`src/rtl/cc1200_spi_pkg.sv`:
```
// cc1200_spi_pkg
//   Shared definitions for the CC1200 SPI register-interface model.
//   Header byte layout {R/W, BURST, ADDR[5:0]}, the default strobe base
//   address, FSM state encoding and the status-byte builder.
package cc1200_spi_pkg;

  localparam int unsigned RW_BIT    = 7;
  localparam int unsigned BURST_BIT = 6;
  localparam int unsigned ADDR_MSB  = 5;

  localparam logic [5:0] STROBE_BASE_DEFAULT = 6'h30;

  typedef enum logic [1:0] {
    IDLE = 2'd0,
    HDR  = 2'd1,
    DATA = 2'd2,
    IGN  = 2'd3
  } spi_state_e;

  // Status byte shifted out during the header: {CHIP_RDYn, STATE[2:0], 4'b0000}
  function automatic logic [7:0] status_byte(input logic       rdy_n,
                                             input logic [2:0] state);
    return {rdy_n, state, 4'b0000};
  endfunction

endpackage

```
`src/rtl/spi_pin_sync.sv`:
```
// spi_pin_sync
//   Multi-flop synchronizer for one asynchronous pin, followed by a
//   single-cycle edge detector.
//   Ports:
//     clk, rst  - system clock, synchronous active-high reset
//     pin_i     - asynchronous pin
//     level_o   - synchronized pin level
//     rise_o    - 1-clk pulse on a synchronized 0->1 transition
//     fall_o    - 1-clk pulse on a synchronized 1->0 transition
//   STAGES must be at least 2.
module spi_pin_sync #(
  parameter int unsigned STAGES = 2
) (
  input  logic clk,
  input  logic rst,
  input  logic pin_i,
  output logic level_o,
  output logic rise_o,
  output logic fall_o
);

  logic [STAGES-1:0] sync_q;
  logic              prev_q;

  // Clearing to 0 means a pin held low across reset (CS_n mid-transaction)
  // produces no fall, so a transaction cut by reset is not resumed.
  always_ff @(posedge clk) begin
    if (rst) begin
      sync_q <= '0;
      prev_q <= 1'b0;
    end else begin
      sync_q <= {sync_q[STAGES-2:0], pin_i};
      prev_q <= sync_q[STAGES-1];
    end
  end

  assign level_o = sync_q[STAGES-1];
  assign rise_o  = sync_q[STAGES-1] & ~prev_q;
  assign fall_o  = ~sync_q[STAGES-1] & prev_q;

endmodule

```
`src/rtl/cc1200_spi_responder.sv`:
```
// cc1200_spi_responder
//   SPI mode-0 slave modelling the CC1200 register interface. Decodes the
//   header byte, serves single/burst register reads and writes and command
//   strobes, and returns the status byte on MISO during the header.
//   Ports:
//     clk, rst                 - system clock, synchronous active-high reset
//     sclk_i, mosi_i, cs_n_i   - asynchronous SPI pins
//     miso_o, miso_oe          - SPI data out and its drive enable
//     chip_rdy_n, status_state - live status bits sampled at CS_n fall
//     reg_wr_en/addr/data      - 1-clk pulse per committed register write
//     strobe_valid/addr        - 1-clk pulse per strobe header
//     busy                     - transaction in progress
module cc1200_spi_responder
  import cc1200_spi_pkg::*;
#(
  parameter int unsigned NUM_REGS    = 48,
  parameter logic [5:0]  STROBE_BASE = STROBE_BASE_DEFAULT,
  parameter int unsigned SYNC_STAGES = 2
) (
  input  logic       clk,
  input  logic       rst,
  input  logic       sclk_i,
  input  logic       mosi_i,
  input  logic       cs_n_i,
  output logic       miso_o,
  output logic       miso_oe,
  input  logic       chip_rdy_n,
  input  logic [2:0] status_state,
  output logic       reg_wr_en,
  output logic [5:0] reg_wr_addr,
  output logic [7:0] reg_wr_data,
  output logic       strobe_valid,
  output logic [5:0] strobe_addr,
  output logic       busy
);

  localparam logic [5:0] LAST_ADDR = 6'(NUM_REGS - 1);

  logic sclk_rise, sclk_fall, sclk_lvl_unused;
  logic mosi_lvl, mosi_rise_unused, mosi_fall_unused;
  logic cs_rise, cs_fall, cs_lvl_unused;

  spi_pin_sync #(.STAGES(SYNC_STAGES)) u_sync_sclk (
    .clk(clk), .rst(rst), .pin_i(sclk_i),
    .level_o(sclk_lvl_unused), .rise_o(sclk_rise), .fall_o(sclk_fall)
  );
  spi_pin_sync #(.STAGES(SYNC_STAGES)) u_sync_mosi (
    .clk(clk), .rst(rst), .pin_i(mosi_i),
    .level_o(mosi_lvl), .rise_o(mosi_rise_unused), .fall_o(mosi_fall_unused)
  );
  spi_pin_sync #(.STAGES(SYNC_STAGES)) u_sync_cs (
    .clk(clk), .rst(rst), .pin_i(cs_n_i),
    .level_o(cs_lvl_unused), .rise_o(cs_rise), .fall_o(cs_fall)
  );

  spi_state_e state_q;
  logic [2:0] bit_cnt_q;
  logic [6:0] in_sh_q;
  logic [7:0] out_sh_q;
  logic [7:0] stat_q;
  logic       rw_q, burst_q;
  logic [5:0] addr_q;
  logic       miso_q, miso_oe_q;
  logic       wr_en_q, stb_q;
  logic [5:0] wr_addr_q, stb_addr_q;
  logic [7:0] wr_data_q;
  logic [7:0] regs_q [NUM_REGS];

  logic [7:0] in_byte, stat_now, rd_hdr, rd_nxt;
  logic [5:0] hdr_addr, addr_nxt;

  always_comb begin
    in_byte  = {in_sh_q, mosi_lvl};
    stat_now = status_byte(chip_rdy_n, status_state);
    hdr_addr = in_byte[ADDR_MSB:0];
    addr_nxt = (addr_q == LAST_ADDR) ? '0 : addr_q + 6'd1;
    rd_hdr   = (hdr_addr <= LAST_ADDR) ? regs_q[hdr_addr] : '0;
    rd_nxt   = (addr_nxt <= LAST_ADDR) ? regs_q[addr_nxt] : '0;
  end

  // CS rise outranks CS fall, which outranks any SCLK edge on the same clk.
  always_ff @(posedge clk) begin
    if (rst) begin
      state_q    <= IDLE;
      bit_cnt_q  <= '0;
      in_sh_q    <= '0;
      out_sh_q   <= '0;
      stat_q     <= '0;
      rw_q       <= 1'b0;
      burst_q    <= 1'b0;
      addr_q     <= '0;
      miso_q     <= 1'b0;
      miso_oe_q  <= 1'b0;
      wr_en_q    <= 1'b0;
      wr_addr_q  <= '0;
      wr_data_q  <= '0;
      stb_q      <= 1'b0;
      stb_addr_q <= '0;
      regs_q     <= '{default: '0};
    end else begin
      wr_en_q <= 1'b0;
      stb_q   <= 1'b0;
      if (cs_rise) begin
        state_q   <= IDLE;
        bit_cnt_q <= '0;
        miso_q    <= 1'b0;
        miso_oe_q <= 1'b0;
      end else if (cs_fall) begin
        state_q   <= HDR;
        bit_cnt_q <= '0;
        stat_q    <= stat_now;
        miso_q    <= stat_now[7];
        out_sh_q  <= {stat_now[6:0], 1'b0};
        miso_oe_q <= 1'b1;
      end else if (state_q != IDLE) begin
        if (sclk_rise) begin
          bit_cnt_q <= bit_cnt_q + 3'd1;
          in_sh_q   <= in_byte[6:0];
          if (bit_cnt_q == 3'd7) begin
            case (state_q)
              HDR: begin
                rw_q    <= in_byte[RW_BIT];
                burst_q <= in_byte[BURST_BIT];
                addr_q  <= hdr_addr;
                if (hdr_addr >= STROBE_BASE) begin
                  stb_q      <= 1'b1;
                  stb_addr_q <= hdr_addr;
                  state_q    <= IGN;
                  out_sh_q   <= stat_q;
                end else begin
                  state_q  <= DATA;
                  out_sh_q <= in_byte[RW_BIT] ? rd_hdr : stat_q;
                end
              end
              DATA: begin
                if (!rw_q) begin
                  if (addr_q <= LAST_ADDR) regs_q[addr_q] <= in_byte;
                  wr_en_q   <= 1'b1;
                  wr_addr_q <= addr_q;
                  wr_data_q <= in_byte;
                end
                if (burst_q) begin
                  addr_q   <= addr_nxt;
                  out_sh_q <= rw_q ? rd_nxt : stat_q;
                end else begin
                  state_q  <= IGN;
                  out_sh_q <= stat_q;
                end
              end
              default: out_sh_q <= stat_q;
            endcase
          end
        end else if (sclk_fall) begin
          miso_q   <= out_sh_q[7];
          out_sh_q <= {out_sh_q[6:0], 1'b0};
        end
      end
    end
  end

  assign miso_o       = miso_q;
  assign miso_oe      = miso_oe_q;
  assign reg_wr_en    = wr_en_q;
  assign reg_wr_addr  = wr_addr_q;
  assign reg_wr_data  = wr_data_q;
  assign strobe_valid = stb_q;
  assign strobe_addr  = stb_addr_q;
  assign busy         = (state_q != IDLE);

endmodule

```
`config.mk`:
```
export PLATFORM = ihp-sg13g2
export DESIGN_NAME = cc1200_spi_responder
export DESIGN_NICKNAME = d
export VERILOG_FILES = /design/src/rtl/cc1200_spi_pkg.sv /design/src/rtl/spi_pin_sync.sv /design/src/rtl/cc1200_spi_responder.sv
export SDC_FILE = /design/constraint.sdc
export NUM_CORES = 1
export LEC_CHECK = 0
export ABC_CLOCK_PERIOD_IN_PS = 4000
export BUFFER_PORTS_ARGS = -buffer_cell sg13g2_buf_2
export CAP_MARGIN = 10
export CORE_UTILIZATION = 50
export CTS_BUF_LIST = sg13g2_buf_8
export CTS_CLUSTER_SIZE = 4
export DETAILED_ROUTE_END_ITERATION = 8
export GPL_TIMING_DRIVEN = 0
export HOLD_SLACK_MARGIN = 0.02
export PLACE_DENSITY_LB_ADDON = 0.08
export SYNTH_ARGS = -nofsm -noshare
export SYNTH_HDL_FRONTEND = slang
export SYNTH_SLANG_ARGS = --single-unit
```
`constraint.sdc`:
```
create_clock -name clk -period 4 [get_ports clk]
set_input_delay 0.2 -clock clk [delete_from_list [all_inputs] [get_ports clk]]
set_output_delay 0.2 -clock clk [all_outputs]
set_load 0.1 [all_outputs]
```
# Word-level counts from Yosys, hierarchy flattened
# Index checks and enable logic that the tools add are counted.
# totals
ff_bits	448
input_bits	9
output_inout_bits	25
wordCells	169
# op_classes
add_sub_neg	2
magnitude_cmp	8
eq_ne	9
muxes	37
n_bitwise	19
reduce_logical	25
# op_table
operator	n
bitwise mux 384 bit	1
2-to-1 mux 8 bit	16
binary-select mux 8 bit (select 6 bit)	2
demux 8 bit (select 6 bit)	1
>= comparator 7 bit, second input constant	3
inverter 6 -> 7 bit	3
AND reduction 7 bit	3
less-or-equal comparator 6 bit, second input constant	3
one-hot mux 8 bit (2 select lines)	1
OR reduction 7 bit	2
2-to-1 mux 6 bit	2
inverter 1 bit	12
one-hot mux 6 bit (2 select lines)	1
nonzero test 2 bit	6
2-to-1 mux 1 bit	11
AND reduction 5 bit	2
AND reduction 4 bit	2
AND reduction 8 bit	1
< comparator 7 x 1 -> 1 bit, second input constant	1
adder 6 x 1 -> 6 bit, second input constant	1
equality test 6 bit, second input constant	1
>= comparator 6 bit, second input constant	1
AND reduction 6 bit	1
nonzero test 3 bit	2
16 further kinds	21

# Depth between registers and ports, before layout
# Gate-level depths: netlist of the first run.
# depth
depth_word	14
mapped_depth	13
ltp_nobuf	7

# Cells and area by module
# Synthesis of the first run repeated with hierarchy kept, for this count alone.
# unflattened
cells_unflattened	2703
hier_area_um2	50100.5
# modules_own_cells
module	n_inst	cells_per_inst	area_per_inst_um2	seq_area_each_um2
cc1200_spi_responder	1	2676	49469.1	21555.1
spi_pin_sync	3	9	210.5	147.0

# Worst setup path after synthesis of the first run
# OpenSTA, ideal clock, no wires.
# synth_timing
path_kind	reg-to-reg
start	register u_sync_cs.sync_q[1]
end	register regs_q[185] (netlist name)
setup_ns	0.126
arrival_ns	1.420
required_time_ns	3.874
setup_slack_ns	2.454
path_stages_with_launch	14
n_path_buf	7
period_less_slack_ns	1.546
path_cell_list	dfrbpq_1 buf_16 nand2b_2 buf_8 nand4_1 buf_4 nor3_2 buf_8 nand3_1 buf_8 buf_16 buf_16 o21ai_1 a21oi_1
# synth_between
elab_chain_len	4
elab_cells_between_ends	6
classes_between	5 x bitwise; 1 x reduce/logical
# synth_lines
item	line_no	rtl
start: declaration	spi_pin_sync.sv:22	logic [STAGES-1:0] sync_q;
start signal: assignment	spi_pin_sync.sv:32	sync_q <= {sync_q[STAGES-2:0], pin_i};
inverter 1 bit	spi_pin_sync.sv:39	assign fall_o = ~sync_q[STAGES-1] & prev_q;
bitwise AND 1 bit	spi_pin_sync.sv:39	
inverter 1 bit (no line)	n/a	
AND reduction 8 bit (no line) (*)	n/a	
end signal: indexed assignment	cc1200_spi_responder.sv:137	if (addr_q <= LAST_ADDR) regs_q[addr_q] <= in_byte;
end: declaration	cc1200_spi_responder.sv:67	logic [7:0] regs_q [NUM_REGS];
# Every way passes the cells marked *; elsewhere a longest branch is shown, timed or not.
# A chain may end at the register's enable or synchronous reset.

# Worst setup path in the final report of the first run
# layout_timing
start	register in_sh_q[0]
end	register regs_q[217] (netlist name)
# layout_between
elab_chain_len	1
# layout_lines
item	line_no	rtl
start: declaration	cc1200_spi_responder.sv:58	logic [6:0] in_sh_q;
start signal: assignment	cc1200_spi_responder.sv:118	in_sh_q <= in_byte[6:0];
bitwise mux 384 bit	cc1200_spi_responder.sv:137	
# No other way between the ends.

==> results of run 1 <==
registers in the layout (all words and copies together), names as in the netlist:
name,count
strobe_valid,1
miso_o,1
stat_q,4
reg_wr_en,1
rw_q,1
strobe_addr,6
out_sh_q,8
burst_q,1
in_sh_q,7
reg_wr_data,8
u_sync_sclk.prev_q,1
state_q,2
u_sync_sclk.sync_q,2
miso_oe,1
regs_q,384
u_sync_cs.sync_q,2
u_sync_mosi.sync_q,2
addr_q,6
u_sync_cs.prev_q,1
reg_wr_addr,6
bit_cnt_q,3
worst max-delay path, delay by kind of cell, from the launching register on:
kind / cells / cell delay (ns)
AO/OA/AOI/OAI: 1 / 0.10
AND/OR/NAND/NOR: 1 / 0.15
flip-flops: 1 / 0.17
buffers and inverters: 10 / 3.16
report_power, final:
part,internal [W],switching [W]
Clock,0.00235,0.00146
Sequential,0.00608,0.00000236
Combinational,0.0000840,0.000174
worst paths after layout:
check | start | endpoint | cells past startpoint
max | in_sh_q[0] | regs_q[217] | 12
min reg2reg | u_sync_cs.sync_q[0] | u_sync_cs.sync_q[1] | 1
min | rst | miso_o | 3
max reg2reg | in_sh_q[0] | regs_q[217] | 12
through the flow:
| step | util | instance area, µm² |
|---|---|---|
| after floorplan | - | 52470 |
| after global placement | 0.5430 | 52760 |
| after detailed placement | 0.5618 | 54580 |
| after CTS | 0.5943 | 57740 |
| after global routing | 0.5943 | 57740 |
| final | 0.5943 | 57740 |
cells in the mapped netlist, types with 3 or more instances:
master,number,area share
a22oi_1,21,0.0046
nor2_1,56,0.0083
o21ai_1,299,0.055
nand4_1,9,0.0020
inv_1,14,0.0015
mux2_1,59,0.022
a21oi_1,442,0.081
nor2_2,33,0.0073
nor4_1,4,0.00088
buf_16,16,0.015
buf_1,130,0.019
nor2b_1,27,0.0050
nor3_1,12,0.0022
a21o_1,6,0.0015
nand2b_1,38,0.0070
buf_4,76,0.022
nand3b_1,5,0.0013
nand3_1,83,0.015
nor3_2,3,0.0010
nand2_1,542,0.080
and2_1,15,0.0028
xnor2_1,5,0.0015
a221oi_1,11,0.0032
or2_1,7,0.0013
buf_8,14,0.0067
dfrbpq_1,448,0.45
mux4_1,207,0.16
and3_1,5,0.0013
xor2_1,3,0.00088
buf_2,111,0.020
final cells by class:
class / count / area, µm² / area share
plain buffers: 347 / 4110 / 0.07118
clock buffers: 129 / 3043 / 0.05270
inverters: 16 / 90.72 / 0.001571
multi-input cells: 1901 / 23070 / 0.3995
flip-flops and latches: 448 / 21950 / 0.3801
tie cells: 448 / 3251 / 0.05632
repair buffers: 290 / 2226 / 0.03856
routing by layer:
| metal | track usage | vias up | routed length (µm) |
|---|---|---|---|
| Metal1 | - | 11480 | - |
| Metal2 | 0.3948 | 12460 | 70060 |
| Metal3 | 0.2879 | 2134 | 73860 |
| Metal4 | 0.05509 | 285 | 25850 |
| Metal5 | 0.01314 | - | 5326 |
logic make-up after synthesis:
family / synth area share
buffers and inverters: 0.08533
muxes: 0.1820
and+or+nand+nor: 0.1383
AOI/OAI and AO/OA: 0.1460
DFF: 0.4459
other: 0.0001474
xor gates and xnor gates: 0.002359
==> qor.csv, run 1 <==
metric;value;unit
Max-slew headroom;0.7094;
TNS Setup;0;ns
Avg WL per Cell;48.92;µm
share of layout cells above drive strength 1;0.1176;
max-fanout violation count;1;
Max H-tree Level;4;
max-cap violations;0;
Port Buffers;32;
post-layout worst setup margin;0.2381;ns
CTS Buffer Depth;3;
n_taps;0;
status;finished with violations;
Final ANT Viol Nets;0;
Mean Syn Cell Area;18.14;µm²
Inst Count DP;3443;
failing checks;max-fanout violations;
CP Class;flop to flop;
worst vdd ir;0.009584;V
final setup fails;0;
vias in the first global route;25020;
Post-Syn Instances;2713;
unrepaired setup endpoints after global routing;false;
Slew @ Worst Pin;0.7287;ns
Worst Skew;0.04262;ns
drt first pass iters;5;
All-Layer GR Usage;0.1844;
routability congestion estimate;0.6439;
clk root buf;buf_8;
largest net degree at the start of global routing;17;
Congestion Overflow GR;0;
Ports;34;
initial antenna violation count;0;
commonest non-fill, non-tap cell in the layout;nand2_1;
cell repeated most along the worst path;buf_1;
Final Non-Filler Cells;3579;
Ys Warns;1;
fmax;265.8;MHz
CTS tree;built;
CP Data Required Time;4.25;ns
chip height;348.8;µm
Routed WL;175100;µm
CP Capture Type;flop;
Worst Hold Class;input pin to flop;
1st-iter DRT viols;3228;
PD cells;175.8;nW/µm²
most frequent cells in the layout;542 x nand2_1, 448 x dfrbpq_1, 448 x tiehi;
first-pass GRT wire length;236000;µm
Clk Latency, worst-skew pair;0.42;ns
hold buffer count at CTS;7;
Antenna Cells;0;
layout overhead on the synthesized area;17.30;%
FILL cells;5113;
core region area;97150;µm²
Crit path arrival time;4.01;ns
critical path cell sequence;buf_4 > buf_1 > buf_4 > buf_1 > buf_2 > buf_1 > buf_2 > buf_1 > buf_1 > buf_1 > nand3_1 > a21oi_1;
post-synthesis sequential area ratio;0.4459;
Die Wd;348.8;µm
hpwl dp;140100;µm
Starting Density;0.5066;
Reg clk slew, reported paths;0.03;ns
Leak;2756;nW
CTS buffer count;129;
R2R Setup Slk;0.24;ns
Remaining DRCs;0;
Hold Slack;0.2194;ns
CP max-delay cell;buf_1;
CTS sink count;448;
CP max FO;8;
fin. max-slew vios;0;
Fin. Hold Viols;0;
post-DR vias/cell;7.366;
final net count;3590;
die area;121600;µm²
pre-CTS WS;0.3902;ns
top_reg_cell synth;dfrbpq_1;
Synth Register Bits;448;
via count;26360;
Tcrit/Tclk final;0.9405;
fin crit period;3.762;ns
CP startpoint kind;flop;
Distinct cells, synth;37;
CP max stage delay;0.43;ns
post-cts resize count;0;
FP Rows;82;
Tot Pwr;0.01015;W
Post CTS Setup Buffer Count;0;
Cell Area, Synth;49220;µm²
(Power assumes the default switching activity.)
==> run 2: changes to the inputs <==
--- a/config.mk
+++ b/config.mk
@@ -5,6 +5,7 @@
 export SDC_FILE = /design/constraint.sdc
 export NUM_CORES = 1
 export LEC_CHECK = 0
+export ABC_AREA = 1
 export ABC_CLOCK_PERIOD_IN_PS = 4000
 export BUFFER_PORTS_ARGS = -buffer_cell sg13g2_buf_2
 export CAP_MARGIN = 10
==> qor.csv, run 2 <==
metric;value;unit;change
Int Power;0.008499;W;-0.13%
initial antenna violation count;0;;unchanged
fin. max-slew vios;0;;unchanged
Biggest register;regs_q;;
cell repeated most along the worst path;nand2_1;;
max-cap violations;0;;unchanged
Cell Area, Synth;49920;µm²;+1.4%
worst vdd ir;0.005575;V;-42%
share of layout cells above drive strength 1;0.1162;;-0.001453
Ports;34;;unchanged
pre-CTS WS;0.9448;ns;+0.5546 ns
CP Data Required Time;4.26;ns;about the same
Antenna Cells;0;;unchanged
CTS tree;built;;
top post-synthesis cells by area;dfrbpq_1 44%, o21ai_1 9.9%, nand2_1 8.8%;;
most frequent cells in the layout;602 x nand2_1, 542 x o21ai_1, 462 x a21oi_1;;
chip height;351.0;µm;+0.63%
CTS sink count;448;;unchanged
Metal4 WL;29250;µm;+13%
layout overhead on the synthesized area;17.32;%;about the same
first-pass GRT wire length;261900;µm;+11%
Reg area;21950;µm²;unchanged
WL Metal3;86650;µm;+17%
Die Wd;351.0;µm;+0.63%
Distinct cells, synth;30;;-19%
Mean Syn Cell Area;13.41;µm²;-26%
Synth area leader;dfrbpq_1;;
commonest non-fill, non-tap cell in the layout;nand2_1;;
critical path cell sequence;buf_8 > buf_1 > inv_2 > nor2_1 > buf_2 > buf_4 > buf_1 > buf_2 > buf_1 > a22oi_1 > nand2_1 > nand3_1 > nand3_1 > nand2_1 > nand2_1 > a21oi_1 > nand2_1 > nand2_1 > a21oi_1;;
switching pwr;0.001725;W;+5.4%
fmax;304.3;MHz;+14%
CP Class;flop to flop;;
Post-synth top cells;602 x nand2_1, 542 x o21ai_1, 462 x a21oi_1, 448 x dfrbpq_1, 435 x inv_1;;
post-DR vias/cell;6.751;;-8.3%
CP max-delay cell;buf_1;;
clk root buf;buf_8;;
TNS Setup;0;ns;unchanged
CP startpoint kind;flop;;
post-cts resize count;0;;unchanged
1st-iter DRT viols;3770;;+17%
Congestion Overflow GR;0;;unchanged
CP max stage delay;0.44;ns;about the same
final net count;4616;;+29%
Post CTS Setup Buffer Count;0;;unchanged
hold depth;2;;-1
largest net degree at the start of global routing;17;;unchanged
Remaining DRCs;0;;unchanged
Fin. Hold Viols;0;;unchanged
CP max FO;8;;unchanged
Hold Slack;0.1145;ns;-0.1049 ns
post-synthesis sequential area ratio;0.4397;;-0.006174
Tcrit/Tclk final;0.8216;;-0.1188
core region area;98940;µm²;+1.8%
max-fanout violation count;1;;unchanged
post-layout worst setup margin;0.7134;ns;+0.4753 ns
Yosys top cell area share;0.4397;;-0.006174
hpwl dp;156700;µm;+12%
FP Rows;83;;+1.2%
Ys Warns;1;;unchanged
sequential share of power;0.594;;-0.005
top_reg_cell synth;dfrbpq_1;;
die area;123200;µm²;+1.3%
Final ANT Viol Nets;0;;unchanged
Clk Latency, worst-skew pair;0.41;ns;about the same
cell with the most instances after synthesis;nand2_1;;
unrepaired setup endpoints after global routing;false;;
Slew @ Worst Pin;0.5358;ns;-0.1929 ns
PD cells;174.6;nW/µm²;-0.65%
Port Buffers;32;;unchanged
status;finished with violations;;
Max H-tree Level;4;;unchanged
fin crit period;3.287;ns;-0.4753 ns
Starting Density;0.5045;;-0.002146
Worst Skew;0.02431;ns;-0.01832 ns
Synth Register Bits;448;;unchanged
final setup fails;0;;unchanged
wire length on Metal2;69090;µm;-1.4%
routability congestion estimate;0.6226;;-3.3%
max reg flops;384;;unchanged
CTS Buffer Depth;3;;unchanged
Worst Hold Class;input pin to flop;;
clock network fraction of design power;0.373;;-0.003
Max-slew headroom;0.7863;;+0.07694
vias in the first global route;29180;;+17%
via count;31090;;+18%
final core utilization;0.5919;;-0.002409
CTS buffer count;129;;unchanged
multi-input logic area;21600;µm²;-6.4%
drt first pass iters;7;;+2
R2R cell count;19;;+7
Reg clk slew, reported paths;0.03;ns;about the same
FILL cells;5637;;+10%
Post-Syn Instances;3721;;+37%
failing checks;max-fanout violations;;
All-Layer GR Usage;0.2030;;+0.01864
Routed WL;195100;µm;+11%
CP Capture Type;flop;;
n_taps;0;;unchanged
Avg WL per Cell;42.37;µm;-13%
switching fraction of total power;0.1687;;+0.007462
Comb pwr share;0.033;;+0.008
Leak;2769;nW;+0.46%
Crit path arrival time;3.55;ns;-0.46 ns
run 2: what timing repair did:
action | CTS | global route
hold buffers | 7 | 0
endpoints found under the hold margin | 7 | 0
endpoints found under the setup margin | 0 | 0
run 2: worst paths after layout:
check	slack (ns)	startpoint	to
min reg2reg	0.26	u_sync_mosi.sync_q[0]	u_sync_mosi.sync_q[1]
max	0.71	addr_q[1]	out_sh_q[4]
min	0.11	rst	addr_q[5]
max reg2reg	0.71	addr_q[1]	out_sh_q[4]
run 2: cell type report:
type	instances	share of cell area
plain buffers	376	0.06640
clock buffers	129	0.05196
inverters	447	0.04229
multi-input cells	2449	0.3688
flip-flops and latches	448	0.3748
tie cells	448	0.05552
repair buffers	308	0.04025
run 2: layer usage:
metal / GRT usage / vias up / share of wire
Metal5: 0.02495 / - / 0.052
Metal3: 0.3406 / 2767 / 0.44
Metal1: - / 13930 / -
Metal2: 0.3986 / 13830 / 0.35
Metal4: 0.05401 / 569 / 0.15
run 2: per-stage QoR:
stage / power (W) / instances / cell area (µm²)
2_1_floorplan: 0.006315 / 4168 / 53160
3_3_place_gp: 0.006401 / 4200 / 53450
3_5_place_dp: 0.006434 / 4469 / 55400
4_1_cts: 0.01016 / 4605 / 58560
5_1_grt: 0.01041 / 4605 / 58560
6_report: 0.01023 / 4605 / 58560
run 2: logic make-up (layout without fill, tap and decap cells):
logic type                count (synthesis)  after routing  share of synthesized area
and+or+nand+nor                        1250           1250                     0.1990
AOI/OAI and AO/OA                      1198           1198                     0.2333
buffers and inverters                   823           1260                     0.1275
DFF                                     448            448                     0.4397
other                                     1            448                  0.0001454
xor gates and xnor gates                  1              1                  0.0002908
run 2: worst max-delay path, delay by kind of cell, from the launching register on:
| family | cells | cell delay (ns) |
|---|---|---|
| buffers and inverters | 8 | 1.83 |
| and+or+nand+nor | 8 | 0.84 |
| AOI/OAI and AO/OA | 3 | 0.27 |
| DFF | 1 | 0.19 |
run 2: power by group through the flow:
stage	sequential, W	clock [W]	combinational (W)
3_5_place_dp	0.00613	0	0.000307
5_1_grt	0.00607	0.00397	0.000359
4_1_cts	0.00608	0.00377	0.000313
2_1_floorplan	0.00613	0	0.000187
3_3_place_gp	0.00613	0	0.000275
6_report	0.00608	0.00381	0.000336
==> run 3: changes to the inputs <==
--- a/config.mk
+++ b/config.mk
@@ -5,8 +5,8 @@
 export SDC_FILE = /design/constraint.sdc
 export NUM_CORES = 1
 export LEC_CHECK = 0
-export ABC_AREA = 1
-export ABC_CLOCK_PERIOD_IN_PS = 4000
+export ABC_AREA = 0
+export ABC_CLOCK_PERIOD_IN_PS = 3080
 export BUFFER_PORTS_ARGS = -buffer_cell sg13g2_buf_2
 export CAP_MARGIN = 10
 export CORE_UTILIZATION = 50
==> constraint.sdc (replaced) <==
create_clock -name clk -period 3.08 [get_ports clk]
set_input_delay 0.154 -clock clk [delete_from_list [all_inputs] [get_ports clk]]
set_output_delay 0.154 -clock clk [all_outputs]
set_load 0.1 [all_outputs]
==> qor.csv, run 3 (synthesized netlist as in run 1, its figures left out) <==
metric;value;unit;change
vias in the first global route;25030;;-14%
CP Capture Type;flop;;
clk root buf;buf_8;;
fin crit period;3.045;ns;-0.2418 ns
initial antenna violation count;0;;unchanged
failing checks;max-fanout violations;;
final core utilization;0.5949;;+0.003081
CTS sink count;448;;unchanged
largest net degree at the start of global routing;17;;unchanged
die area;121600;µm²;-1.2%
Final Non-Filler Cells;3579;;-22%
routability congestion estimate;0.6439;;+3.4%
Starting Density;0.5066;;+0.002146
drt first pass iters;5;;-2
Top delay family on crit path;buffers and inverters;;
Port Buffers;32;;unchanged
Max-slew headroom;0.7173;;-0.06904
max reg flops;384;;unchanged
n_taps;0;;unchanged
Slew @ Worst Pin;0.7089;ns;+0.1731 ns
Crit path arrival time;3.32;ns;-0.23 ns
1st-iter DRT viols;3157;;-16%
Die Wd;348.8;µm;-0.63%
fin area;57800;µm²;-1.3%
core region area;97150;µm²;-1.8%
CP max FO;8;;unchanged
commonest non-fill, non-tap cell in the layout;nand2_1;;
Avg WL per Cell;48.89;µm;+15%
Clk Latency, worst-skew pair;0.42;ns;about the same
CTS tree;built;;
fin. max-slew vios;0;;unchanged
Worst Skew;0.04348;ns;+0.01918 ns
post-DR vias/cell;7.329;;+8.6%
chip height;348.8;µm;-0.63%
max-fanout violation count;1;;unchanged
Worst Hold Class;input pin to flop;;
Remaining DRCs;0;;unchanged
wire length on Metal2;69870;µm;+1.1%
Final ANT Viol Nets;0;;unchanged
unrepaired setup endpoints after global routing;false;;
Tot Pwr;0.01318;W;+29%
share of layout cells above drive strength 1;0.1260;;+0.009835
dpl cell area;54580;µm²;-1.5%
critical path cell sequence;buf_16 > buf_1 > nand2b_2 > buf_8 > buf_2 > nand4_1 > buf_4 > nor3_2 > buf_8 > buf_2 > nand3_1 > buf_8 > buf_2 > buf_16 > buf_4 > buf_16 > buf_1 > o21ai_1 > a21oi_1;;
Max H-tree Level;4;;unchanged
worst vdd ir;0.01237;V;+120%
status;finished with violations;;
Top Layer Used;Metal5;;
via count;26230;;-16%
CP startpoint kind;flop;;
CP Data Required Time;3.36;ns;-0.90 ns
CP bufs+invs;13;;+5
PD cells;228.0;nW/µm²;+31%
FP Rows;82;;-1.2%
pre-CTS WS;-0.5298;ns;-1.475 ns
Metal4 WL;25810;µm;-12%
fmax;328.4;MHz;+7.9%
CTS buffer count;129;;unchanged
post-layout worst setup margin;0.03520;ns;-0.6782 ns
most frequent cells in the layout;542 x nand2_1, 448 x dfrbpq_1, 448 x tiehi;;
CP Class;flop to flop;;
Congestion Overflow GR;0;;unchanged
hpwl dp;140100;µm;-11%
CP max-delay cell;nand3_1;;
max-cap violations;0;;unchanged
Leak;2752;nW;-0.59%
final net count;3590;;-22%
CTS Buffer Depth;3;;unchanged
layout overhead on the synthesized area;17.43;%;about the same
CP max stage delay;0.31;ns;-0.13 ns
Biggest register;regs_q;;
Ports;34;;unchanged
Reg clk slew, reported paths;0.03;ns;about the same
Routed WL;175000;µm;-10%
Tcrit/Tclk final;0.9886;;+0.1669
final setup fails;0;;unchanged
Antenna Cells;0;;unchanged
Fin. Hold Viols;0;;unchanged
first-pass GRT wire length;236000;µm;-9.9%
Inst Count DP;3443;;-23%
WL Metal3;73850;µm;-15%
All-Layer GR Usage;0.1844;;-0.01865
[run 3: report_power, final]
part	total [W]	internal, W	switching (W)
sequential	0.00789	0.00789	0.00000308
clock	0.00495	0.00305	0.00190
combinational	0.000336	0.000109	0.000226
total	0.0132	0.0111	0.00212
[run 3: final timing paths]
check / start / end / slack, ns / cells after the start
max: u_sync_cs.prev_q / regs_q[289] / 0.04 / 19
min: rst / miso_o / 0.16 / 3
max reg2reg: u_sync_cs.prev_q / regs_q[289] / 0.04 / 19
min reg2reg: u_sync_cs.sync_q[0] / u_sync_cs.sync_q[1] / 0.26 / 1
[run 3: layout make-up]
cell class	instances	area [µm²]
tie	448	3251
timing repair buffer	290	2292
clock buffer	129	3043
fill	5116	39350
multi-input combinational	1901	23070
sequential	448	21950
buffer	347	4110
inverter	16	90.72
[run 3: routing by layer]
layer,vias up,GRT usage
Metal4,326,0.05509
Metal5,-,0.01306
Metal1,11480,-
Metal2,12290,0.3945
Metal3,2139,0.2882
[run 3: metrics by stage]
step	hold WS [ns]	TNS, ns
after floorplan	0.2441	0
after global placement	0.2552	0
after detailed placement	0.2510	-59.33
after CTS	0.1049	0
after global routing	0.1212	0
final	0.1644	0
[run 3: tightest hold or removal path, stage by stage]
cell and delay [ns]:
buf_2 0.12, inv_1 0.14, and2_1 0.10
[run 3: timing repair]
item                       in CTS  in global routing
setup buffers                   0                  0
pin swaps                       2                  1
hold endpoints to repair        7                  0
gates resized for setup        21                 11
cloned                          0                  0
hold buffers                    7                  0
setup endpoints to repair     240                 96
